===== src/rtl/water_reminder_sched.sv =====
// Reminder scheduler: phase-accumulator emulated-second tick plus countdown/alert/snooze FSM.
// Optional missed-reminder counter is built when REMINDER_MISSED_CNT_EN is defined.
module water_reminder_sched #(
    parameter int unsigned     ACC_W      = 40,
    parameter longint unsigned INC_1X     = 21990,
    parameter longint unsigned INC_60X    = 1319414,
    parameter longint unsigned INC_3600X  = 79164837,
    parameter int unsigned     SNOOZE_SEC = 300,
    parameter int unsigned     MISS_SEC   = 600
) (
    input  logic        clk,
    input  logic        reset,
    input  logic [1:0]  rate_sel,
    input  logic [15:0] interval,
    input  logic        start,
    input  logic        stop,
    input  logic        ack,
    input  logic        snooze,
    output logic        sec_tick,
    output logic [15:0] remaining,
    output logic [1:0]  state,
    output logic        alert,
    output logic [7:0]  missed_cnt
);

    typedef enum logic [1:0] {
        IDLE   = 2'd0,
        COUNT  = 2'd1,
        ALERT  = 2'd2,
        SNOOZE = 2'd3
    } state_t;

    state_t           st;
    logic [ACC_W-1:0] acc;
    logic [ACC_W-1:0] inc;
    logic [ACC_W-1:0] acc_next;

    always_comb begin
        case (rate_sel)
            2'd0:    inc = ACC_W'(INC_1X);
            2'd1:    inc = ACC_W'(INC_60X);
            2'd2:    inc = ACC_W'(INC_3600X);
            default: inc = '0;
        endcase
    end

    assign acc_next = acc + inc;

    // A tick marks the MSB rising; a zero increment can never produce one.
    always_ff @(posedge clk or negedge reset) begin
        if (!reset) begin
            acc      <= '0;
            sec_tick <= 1'b0;
        end else begin
            acc      <= acc_next;
            sec_tick <= ~acc[ACC_W-1] & acc_next[ACC_W-1];
        end
    end

    assign state = st;

`ifdef REMINDER_MISSED_CNT_EN
    logic [15:0] alert_cnt;
`endif

    always_ff @(posedge clk or negedge reset) begin
        if (!reset) begin
            st        <= IDLE;
            remaining <= '0;
            alert     <= 1'b0;
`ifdef REMINDER_MISSED_CNT_EN
            alert_cnt  <= '0;
            missed_cnt <= '0;
`endif
        end else begin
`ifdef REMINDER_MISSED_CNT_EN
            // Cleared everywhere except while resting in ALERT, so every entry starts at 0.
            alert_cnt <= '0;
`endif
            if (stop) begin
                st        <= IDLE;
                remaining <= '0;
                alert     <= 1'b0;
            end else if (start || (ack && (st == ALERT || st == SNOOZE))) begin
                if (interval == 16'd0) begin
                    st        <= ALERT;
                    remaining <= '0;
                    alert     <= 1'b1;
                end else begin
                    st        <= COUNT;
                    remaining <= interval;
                    alert     <= 1'b0;
                end
            end else if (snooze && (st == ALERT || st == SNOOZE)) begin
                st        <= SNOOZE;
                remaining <= 16'(SNOOZE_SEC);
                alert     <= 1'b0;
            end else begin
                case (st)
                    COUNT, SNOOZE: begin
                        if (sec_tick) begin
                            if (remaining <= 16'd1) begin
                                st        <= ALERT;
                                remaining <= '0;
                                alert     <= 1'b1;
                            end else begin
                                remaining <= remaining - 16'd1;
                            end
                        end
                    end
                    ALERT: begin
`ifdef REMINDER_MISSED_CNT_EN
                        // Counter parks at MISS_SEC so the episode is counted only once.
                        alert_cnt <= alert_cnt;
                        if (sec_tick && alert_cnt != 16'(MISS_SEC)) begin
                            alert_cnt <= alert_cnt + 16'd1;
                            if (alert_cnt == 16'(MISS_SEC - 1) && missed_cnt != 8'hFF)
                                missed_cnt <= missed_cnt + 8'd1;
                        end
`endif
                    end
                    default: ;
                endcase
            end
        end
    end

`ifndef REMINDER_MISSED_CNT_EN
    assign missed_cnt = '0;
`endif

endmodule

===== config.mk =====
export PLATFORM = ihp-sg13g2
export DESIGN_NAME = water_reminder_sched
export DESIGN_NICKNAME = d
export VERILOG_FILES = /design/src/rtl/water_reminder_sched.sv
export SDC_FILE = /design/constraint.sdc
export NUM_CORES = 1
export LEC_CHECK = 0
export ABC_AREA = 1
export BUFFER_PORTS_ARGS = -buffer_cell sg13g2_buf_2
export CELL_PAD_IN_SITES_DETAIL_PLACEMENT = 0
export CELL_PAD_IN_SITES_GLOBAL_PLACEMENT = 2
export CORE_MARGIN = 30
export CORE_UTILIZATION = 40
export CTS_CLUSTER_SIZE = 8
export DETAILED_ROUTE_END_ITERATION = 7
export MAX_ROUTING_LAYER = Metal4
export PLACE_DENSITY = 0.86
export SLEW_MARGIN = 20
export SYNTH_ARGS = -nofsm -noshare
export SYNTH_HDL_FRONTEND = slang
export SYNTH_SLANG_ARGS = --single-unit

===== constraint.sdc =====
create_clock -name clk -period 4.6 [get_ports clk]
set_input_delay 1.38 -clock clk [delete_from_list [all_inputs] [get_ports clk]]
set_output_delay 1.38 -clock clk [all_outputs]
set_load 0.05 [all_outputs]

# --- Word-level counts from Yosys, hierarchy flattened ---
# Index checks and enable logic that the tools add are counted.
word_totals:
  output_inout_bits: 28
  register_bits: 60
  wordCells: 49
  in_bits: 24
op_classes:
  add_sub_neg: 2
  n_lt_le_gt_ge: 1
  n_bitwise: 2
  n_reduce_logical: 12
  muxes: 22
  eq_ne: 5
ops:
  columns: ["cell", "count"]
  rows:
  - ["16-bit 2-to-1 mux", 7]
  - ["27-bit one-hot mux with 3 select lines", 1]
  - ["40-bit adder", 1]
  - ["16-bit by 1-bit less-or-equal comparator with 1-bit output (second input constant)", 1]
  - ["16-bit zero test", 1]
  - ["16-bit by 1-bit subtractor with 16-bit output (second input constant)", 1]
  - ["2-bit 2-to-1 mux", 7]
  - ["4-bit nonzero test", 3]
  - ["1-bit 2-to-1 mux", 7]
  - ["2-bit equality test (second input constant)", 3]
  - ["2-bit by 1-bit equality test with 1-bit output (second input constant)", 2]
  - ["3-bit AND reduction", 1]
  - ["1-bit logical AND", 2]
  - ["2-bit zero test", 1]
  - ["1-bit logical OR", 2]
  - ["2-bit AND reduction", 1]
  - ["2-bit OR reduction", 1]
  - ["1-bit bitwise AND", 1]
  - ["1-bit inverter", 1]

# --- Logic depth before layout (Yosys ltp) ---
# Gate-level depths: netlist (run 1).
logic_depth:
  depth_word: 7
  depth_mapped: 22

# --- Least setup slack after synthesis (run 1) ---
# OpenSTA, ideal clock, no wires.
synth_path:
  kind: "input-to-reg"
  start: "input port rate_sel[1]"
  end: "register acc[36]"
  path_buffers: 2
  arrival_ns: 2.698
  stages: 20
  required_time_ns: 4.477
  slack_ns: 1.779
  cell_sequence: "nand2_2 -> buf_8 -> xor2_1 -> nand3_1 -> nand2_2 -> nand3_1 -> nand2_2 -> nand3_1 -> nand2_2 -> nand2_2 -> nand2_2 -> nand2_2 -> nand2_2 -> nand2_2 -> nand2_2 -> nand2_2 -> nand2_2 -> buf_8 -> nand3_1 -> xnor2_1"
synth_between:
  elab_chain_len: 3
  elab_cells_between_ends: 5
synth_lines:
  columns: ["item", "line", "text"]
  rows:
  - ["start: declaration", "13", "input logic [1:0] rate_sel,"]
  - ["2-bit equality test, or another cell as far along", "39", "case (rate_sel)"]
  - ["27-bit one-hot mux with 3 select lines (*)", "39", null]
  - ["40-bit adder (*)", "47", "assign acc_next = acc + inc;"]
  - ["via acc_next[36]", "36", "logic [ACC_W-1:0] acc_next;"]
  - ["end signal: assignment", "55", "acc <= acc_next;"]
  - ["end: declaration", "34", "logic [ACC_W-1:0] acc;"]
# Mark *: on every way through the listed nets, which the timed path passes. The rest lies on a longest branch.
# A chain may end at the register's enable or synchronous reset.

# --- Worst setup path in the final report (run 1) ---
layout_path:
  start: "input port ack"
  end: "register remaining[7]"
layout_between:
  elab_chain_len: 4
  elab_cells_between_ends: 7
layout_lines:
  columns: ["item", "line", "text"]
  rows:
  - ["start: declaration", "17", "input logic ack,"]
  - ["1-bit logical AND (*)", "84", "end else if (start || (ack && (st == ALERT || st == SNOOZE))) begin"]
  - ["1-bit logical OR (*)", "84", null]
  - ["4-bit nonzero test (no source line) or 16-bit 2-to-1 mux (tied branches)", null, null]
  - ["2-bit AND reduction (no source line) or 16-bit 2-to-1 mux (tied branches)", null, null]
  - ["end signal: assignment", "91", "remaining <= interval;"]
  - ["end signal: assignment", "96", "remaining <= 16'(SNOOZE_SEC);"]
  - ["end signal: assignment", "107", "remaining <= remaining - 16'd1;"]
  - ["end: declaration", "20", "output logic [15:0] remaining,"]
# Every way passes the cells marked *; elsewhere a longest branch is shown, timed or not.

==> metrics.cfg, run 1 <==
[floorplanning]
die_area_sq_um = 35600
start_util_pct = 41.4
core_area_sq_um = 16000
dieWidth_um = 189
die_y_um = 189
io_pins = 52
rows = 33
taps = 0

[cts]
cts-htree-levels = 4
clk_latency_ns = 0.34
path_clk_slew_ns = 0.03
postCtsSetupRepairBufs = 0
ctsLongestPathBuffers = 2
root_buffer = buf_4
numClockSinks = 60
cts_made_buffers = 17
post_cts_resized = 0
cts_hold_buffers = 0
cts_tree = built

[status]
status = complete, but fails checks
violations = max-fanout violations

[power]
cellInternalPower_mw = 1.44
p_seq_share_pct = 50.6
cellPowerDensity_nw_per_um2 = 269
p_sw_uw = 556
leakagePower_nw = 565
peakVddDrop_v = 0.00329
p_comb_share_pct = 28.3
power_frac_clock_pct = 21.0
p_sw_share_pct = 27.8

[sta]
skew_ns = 0.0114
slew_viol_final = 0
tightest_slew_ns = 0.268
relSlewSlack_pct = 89.3
period_share_pct = 64.7
rsz0062_at_grt = no
period_needed_ns = 2.98
finalHoldViolations = 0
drv_fanout = 1
tns_ns = 0
max_clock_freq_ghz = 0.336
finalSetupViolations = 0

[placed_design]
place_hpwl_mm = 9.92
place_congestion = 0.643
place.port_buffers = 43
post-place-cells = 516

[synthesis]
synth_top_area_share_pct = 44.4
synth-seq-cells = 60
synthTopCellsByArea = dfrbpq_1 44%, xnor2_1 6.4%, nand3_1 6.0%
synth_ff_type = dfrbpq_1
ys_types = 30
yosys_warnings = 1
yosys.area.top_type = dfrbpq_1
syn_area_sq_um = 6620
syn_avg_cell_area_sq_um = 14.3
seq_area_frac_synth_pct = 44.4
netlist_instances = 464

[finish]
syn2layout_area_growth_pct = 12.2
final_common_cell = inv_1
insertedDiodeCount = 0
drive_gt1_share_pct = 17.5
layout.nets = 559
instances_no_fill = 537
final_cell_mix = 63 x inv_1, 60 x dfrbpq_1, 49 x nand2_1, 48 x nor2_1, 44 x nand3_1

[drt]
wl_mm = 12.5
vias_per_cell = 5.61
dr_total_vias = 3013
drc_errors = 0
antenna_left = 0
drt-initial-drc-count = 124
drtPass1Iterations = 4
avgRoutedWirePerCell_um = 23.2

[grt]
busiest_layer = Metal2
grt.overflow.total = 0
gr-usage-metal4_pct = 0
grt_pass1_wl_mm = 20.2
grt_max_degree = 17
grt_util_metal2_pct = 12.0
track_usage_pct = 6.80
grt_pass1_vias = 3267
grt.metal3_usage_pct = 8.06
antenna_found_initial = 0

[critical_path]
end_kind = flop
cp_max_fo = 8
worst_ep_required_time_ns = 4.81
worst_setup_path_start_kind = input port
critical_path_class = input port to flop
cp.arrival_ns = 3.18

[run]
cap_violations = 0

[worst_hold_path]
hp-class = flop to flop

## critical path, stage by stage
cell and delay, ns:
buf_2 0.06, a21oi_1 0.23, inv_2 0.07, nor2_1 0.11
inv_1 0.13, nor2_1 0.17, nand2_1 0.16, inv_1 0.16
buf_1 0.19, nor2_1 0.11, inv_1 0.05, buf_1 0.19
nand3_1 0.11, o21ai_1 0.05
## per-layer routing
layer | wire length, um | part of all wire [%] | up-vias
Metal3 | 5690 | 46 | 36
Metal2 | 6590 | 53 | 1317
Metal5 | 0 | 0 | -
Metal1 | - | - | 1660
Metal4 | 191 | 1.5 | 0
## worst paths after layout
kind / from / endpoint / slack [ns] / depth (start not counted)
max: ack / remaining[7] / 1.62 / 14
min: acc[38] / acc[38] / 0.28 / 1
max reg2reg: state[1] / remaining[7] / 2.52 / 13
min reg2reg: acc[38] / acc[38] / 0.28 / 1
max in group asynchronous: reset / acc[15] / 2.39 / 5
min in group asynchronous: reset / remaining[11] / 1.27 / 1
## cell usage after synthesis (2+ instances only)
cell	number
nand2_1	49
nand3_1	44
a21oi_1	23
nor4_1	7
inv_4	2
a22oi_1	4
nor2b_1	15
inv_1	59
nor2_1	48
nand3b_1	3
nand2b_1	8
buf_8	3
a21o_1	4
dfrbpq_1	60
buf_4	2
nor2_2	4
buf_1	13
inv_2	2
xnor2_1	29
o21ai_1	23
xor2_1	18
nor3_1	10
nand2_2	24
nand4_1	4
## state kept, by name, indices dropped and copies added, names as in the netlist
signal,count
acc,40
alert,1
remaining,16
sec_tick,1
state,2
## kinds of logic (layout without fill, tap and decap cells)
family                    Yosys count  after routing  synth area share, %
AOI/OAI and AO/OA                  55             55                 7.95
xor gates and xnor gates           47             47                 10.3
buffers and inverters              82            148                 8.48
DFF                                60             60                 44.4
other                               1              8                0.110
and+or+nand+nor                   219            219                 28.7
## through the flow
stage | total power [mW] | hold WS [ns] | setup WS [ns] | utilization, % | area, sq um
after floorplan | 1.47 | 0.259 | 1.78 | - | 6670
after global placement | 1.58 | 0.269 | 1.29 | 43.8 | 7010
after detailed placement | 1.59 | 0.274 | 1.27 | 43.8 | 7010
after CTS | 2.02 | 0.283 | 1.62 | 46.4 | 7420
after global routing | 2.12 | 0.290 | 1.40 | 46.4 | 7420
final | 2.00 | 0.280 | 1.62 | 46.4 | 7420
## cell type report
| type | instances | area, sq um |
|---|---|---|
| Fill cell | 998 | 8570 |
| Multi-Input combinational cell | 321 | 3110 |
| Sequential cell | 60 | 2940 |
| Timing Repair Buffer | 64 | 543 |
| Clock buffer | 17 | 392 |
| Inverter | 63 | 357 |
| Tie cell | 8 | 58.1 |
| Clock inverter | 4 | 21.8 |
## power by group through the flow
stage	clock (mW)	combinational (mW)	sequential, mW
finish	0.420	0.566	1.01
global route	0.454	0.638	1.03
CTS	0.430	0.574	1.01
detailed placement	0	0.566	1.02
global placement	0	0.567	1.02
floorplan	0	0.428	1.04
(Power assumes the default switching activity.)
==> inputs of run 2 (changes only) <==
- CORE_UTILIZATION: 40 -> 37
- PLACE_DENSITY: 0.86 -> 0.8
- clock period: 4.6 -> 2.85 ns (I/O delays scaled with it)
==> run 2 against run 1 <==
Clock skew down 0.0067 ns. The flow still finishes with violations (max-fanout violations). Global-route usage down 0.27 points. Clock-buffer cell count stayed put. Critical path type unchanged. Cell count up 0.56%. Total power increased by 62%. Clock power increased by 62%. Critical path depth is 6 higher. Setup slack lost 1.1 ns. Largest cell class unchanged. Non-clock buffer count up 3. Wire length grew 1.0%. Utilization is 4.2 points lower. Register-to-register slack worse by 1.6 ns.
==> metrics.cfg, run 2 (synthesis gave the netlist of run 1 again) <==
[floorplanning]
dieWidth_um = 194
core_area_sq_um = 17700
die_area_sq_um = 37500
io_pins = 52
start_util_pct = 37.5
taps = 0
die_y_um = 194
rows = 35

[grt]
grt_pass1_wl_mm = 19.9
grt_pass1_vias = 3281
grt_max_degree = 17
track_usage_pct = 6.53
grt.overflow.total = 0
antenna_found_initial = 0

[run]
cap_violations = 0

[finish]
final_common_cell = inv_1
layout.nets = 562
largest_register_ffs = 40
post-route-cell-area_sq_um = 7440
drive_gt1_share_pct = 17.6
syn2layout_area_growth_pct = 12.5
n_fill_cell = 1123
top_register = acc
insertedDiodeCount = 0
final_cell_mix = 63 x inv_1, 60 x dfrbpq_1, 49 x nand2_1, 48 x nor2_1

[cts]
cts-htree-levels = 4
cts_made_buffers = 17
cts_hold_buffers = 0
root_buffer = buf_4
clk_latency_ns = 0.33
numClockSinks = 60
cts_tree = built
post_cts_resized = 0
ctsLongestPathBuffers = 2
postCtsSetupRepairBufs = 0
path_clk_slew_ns = 0.03

[sta]
relSlewSlack_pct = 85.4
skew_ns = 0.00465
max_clock_freq_ghz = 0.431
rsz0062_at_grt = no
slew_viol_final = 0
finalSetupViolations = 0
tightest_slew_ns = 0.367
tns_ns = 0
period_needed_ns = 2.32
period_share_pct = 81.4
drv_fanout = 1
finalHoldViolations = 0

[critical_path]
worstPathCellList = buf_2 > inv_2 > nor2_1 > inv_4 > nand2_2 > xnor2_1 > inv_1 > nor2b_1 > nor2_2 > nand2_2 > nand2_2 > nand2_2 > nand2_2 > nand2_2 > nand2_2 > nand2_2 > buf_1 > nand4_1 > nand2_1 > nand2_1
worst_ep_required_time_ns = 3.06
crit_path_max_incr_delay_ns = 0.29
cp.arrival_ns = 2.54
crit_cells = 20
path_common_cell = nand2_2
r2r-start = remaining[10]
cp_max_fo = 7
reg2regPathDepth = 11
cp_top_family = simple AND/OR/NAND/NOR gates
endpoint = acc[39]
worstReg2RegEnd = remaining[9]
critical_path_buf_inv_count = 5
r2r_slack_ns = 0.97
end_kind = flop
slowest_stage = nor2_1
crit_start = rate_sel[1]
critical_path_class = input port to flop
worst_setup_path_start_kind = input port

[drt]
vias_per_cell = 5.53
drc_errors = 0
antenna_left = 0
wl_mm = 12.6
drt-initial-drc-count = 90
dr_total_vias = 2986
avgRoutedWirePerCell_um = 23.3
drtPass1Iterations = 4

[power]
cellPowerDensity_nw_per_um2 = 434
leakagePower_nw = 671
peakVddDrop_v = 0.00344

[status]
violations = max-fanout violations
status = complete, but fails checks

[placed_design]
place_congestion = 0.658
place_hpwl_mm = 10.1
place_area_sq_um = 7030
place.port_buffers = 43

[worst_hold_path]
hp-class = flop to flop

-- run 2: worst min path at each step --
stage,start,slack [ns],depth (start not counted),endpoint
after floorplan,acc[38],0.26,1,acc[38]
after global placement,acc[38],0.27,1,acc[38]
after detailed placement,acc[37],0.27,1,acc[37]
after CTS,acc[37],0.28,1,acc[37]
after global routing,acc[32],0.29,1,acc[32]
final,acc[38],0.28,1,acc[38]
-- run 2: layout make-up --
type	instances	area, sq um	share of cell area [%]
clock buffers	17	392	5.27
clock inverters	4	21.8	0.293
inverters	63	357	4.80
multi-input cells	321	3110	41.8
flip-flops and latches	60	2940	39.5
tie cells	8	58.1	0.780
repair buffers	67	566	7.61
-- run 2: layer usage --
layer,routed length [um],up-vias,track usage [%]
Metal2,6410,1307,11.1
Metal1,-,1659,-
Metal4,78,0,0
Metal5,0,-,-
Metal3,6120,20,8.05
-- run 2: through the flow --
step	power, mW	setup WS, ns	std cells	util [%]	hold slack (ns)
5_1_grt	3.42	0.352	540	42.2	0.289
4_1_cts	3.27	0.525	540	42.2	0.281
3_5_place_dp	2.57	0.185	519	39.8	0.272
6_report	3.23	0.530	540	42.2	0.282
2_1_floorplan	2.37	0.554	471	-	0.259
3_3_place_gp	2.58	0.205	519	39.8	0.269
-- run 2: power by group --
group          internal [mW]  total, mW  switching, mW
Combinational          0.374      0.917          0.543
Sequential              1.53       1.63          0.109
Clock                  0.426      0.681          0.254
Total                   2.33       3.23          0.906
==> inputs of run 3 (changes only) <==
- CORE_UTILIZATION: 37 -> 34
- PLACE_DENSITY: 0.8 -> 0.78
- clock period: 2.85 -> 1.95 ns (I/O delays scaled with it)
==> run 3 against run 2 <==
The run still ends with max-fanout violations unresolved. Final area is 14% higher. Hold slack worse by 0.0052 ns. Combinational power is 76% higher. Highest routed layer unchanged.
==> metrics.cfg, run 3 (synthesis gave the netlist of run 1 again) <==
[finish]
postLayoutCoreUtil_pct = 44.8
drive_gt1_share_pct = 17.8
final_cell_mix = 92 x buf_1, 63 x inv_1, 60 x dfrbpq_1
layout.nets = 639
post-route-cell-area_sq_um = 8480
largest_register_ffs = 40
top_register = acc
syn2layout_area_growth_pct = 28.3
final_common_cell = buf_1
insertedDiodeCount = 0

[floorplanning]
die_y_um = 199
start_util_pct = 34.9
taps = 0
die_area_sq_um = 39800
io_pins = 52
core_area_sq_um = 18900
dieWidth_um = 199
rows = 36

[drt]
drc_errors = 0
wl_metal2_mm = 7.08
antenna_left = 0
wl_mm = 13.2
drt-initial-drc-count = 95
wl_metal4_um = 97
vias_per_cell = 5.27
avgRoutedWirePerCell_um = 21.4
wl_metal3_mm = 6.03
drtPass1Iterations = 4
dr_total_vias = 3254
top_layer = Metal4

[power]
p_sw_share_pct = 26.4
p_seq_share_pct = 42.1
leakagePower_nw = 696
cellInternalPower_mw = 4.20
peakVddDrop_v = 0.00460
p_sw_mw = 1.51
total_power_mw = 5.71
cellPowerDensity_nw_per_um2 = 673
power_frac_clock_pct = 29.8
p_comb_share_pct = 28.2

[critical_path]
slowest_stage = buf_2
r2r_slack_ns = 0.21
end_kind = flop
r2r-start = remaining[2]
critical_path_class = input port to flop
worst_setup_path_start_kind = input port
worst_ep_required_time_ns = 2.12
reg2regPathDepth = 16
critical_path_buf_inv_count = 3
endpoint = acc[34]
worstPathCellList = buf_2 > inv_4 > nand2_2 > nand2_2 > nand2_2 > nor2b_2 > nand3_1 > nand2_2 > nand3_1 > nand2_2 > nand3_1 > nand2_2 > nand2_2 > nand2_2 > nand2_2 > nand2_2 > nand2_2 > nand2_2 > nand2_2 > a21oi_2 > buf_2 > a21oi_2 > nor2b_1
crit_path_max_incr_delay_ns = 0.12
crit_cells = 23
worstReg2RegEnd = remaining[12]
path_common_cell = nand2_2
cp.arrival_ns = 1.97
cp_max_fo = 4
cp_top_family = simple AND/OR/NAND/NOR gates
crit_start = rate_sel[1]

[worst_hold_path]
hp-class = flop to flop
worstHoldPathCells = 1

[sta]
period_share_pct = 92.5
finalHoldViolations = 0
period_needed_ns = 1.80
skew_ns = 0.00938
drv_fanout = 1
tightest_slew_ns = 0.264
finalSetupViolations = 0
slew_viol_final = 0
tns_ns = 0
rsz0062_at_grt = yes
max_clock_freq_ghz = 0.555
relSlewSlack_pct = 89.5

[cts]
clk_latency_ns = 0.29
cts-htree-levels = 4
cts_hold_buffers = 0
cts_made_buffers = 17
path_clk_slew_ns = 0.03
cts_tree = built
numClockSinks = 60
root_buffer = buf_8
ctsLongestPathBuffers = 2

[placed_design]
place_congestion = 0.633
place_area_sq_um = 7600
place.port_buffers = 43
place_hpwl_mm = 10.8

[grt]
grt_max_degree = 17
antenna_found_initial = 0
track_usage_pct = 6.45
grt_pass1_wl_mm = 21.2
grt_pass1_vias = 3473
grt.overflow.total = 0

[status]
violations = max-fanout violations
status = complete, but fails checks

[run]
cap_violations = 0

==> run 3: power by group through the flow <==
| stage | clock, mW | combinational [mW] | sequential [mW] |
|---|---|---|---|
| after CTS | 1.73 | 1.59 | 2.40 |
| after global routing | 1.79 | 1.81 | 2.43 |
| final | 1.70 | 1.61 | 2.40 |
| after global placement | 0 | 1.57 | 2.40 |
| after floorplan | 0 | 1.01 | 2.45 |
| after detailed placement | 0 | 1.59 | 2.41 |
==> run 3: how the worst min path moves through the flow <==
stage | slack, ns | from | endpoint
after floorplan | 0.26 | acc[38] | acc[38]
after global placement | 0.27 | acc[32] | acc[32]
after detailed placement | 0.27 | acc[32] | acc[32]
after CTS | 0.28 | acc[32] | acc[32]
after global routing | 0.28 | acc[32] | acc[32]
final | 0.28 | acc[32] | acc[32]
==> run 3: metal layers <==
layer,up-vias,global-route usage (%)
Metal1,1823,-
Metal2,1403,11.4
Metal3,28,7.62
Metal4,0,0
Metal5,-,-
==> run 3: through the flow <==
| stage | hold slack, ns | setup slack [ns] | instances |
|---|---|---|---|
| after detailed placement | 0.271 | -0.197 | 591 |
| final | 0.277 | 0.147 | 617 |
| after floorplan | 0.259 | -0.0702 | 471 |
| after global routing | 0.282 | -0.0353 | 617 |
| after global placement | 0.272 | -0.147 | 591 |
| after CTS | 0.278 | 0.109 | 612 |
==> run 3: cell type report <==
class / instances / area (sq um)
fill: 1212 / 10500
multi-input combinational: 321 / 3140
sequential: 60 / 2940
timing repair buffer: 144 / 1210
clock buffer: 17 / 749
inverter: 63 / 361
tie: 8 / 58.1
clock inverter: 4 / 21.8
==> run 3: timing repair <==
item,4_1_cts,5_1_grt
setup buffers,0,5
resized for setup,0,11
setup endpoints to repair,0,20
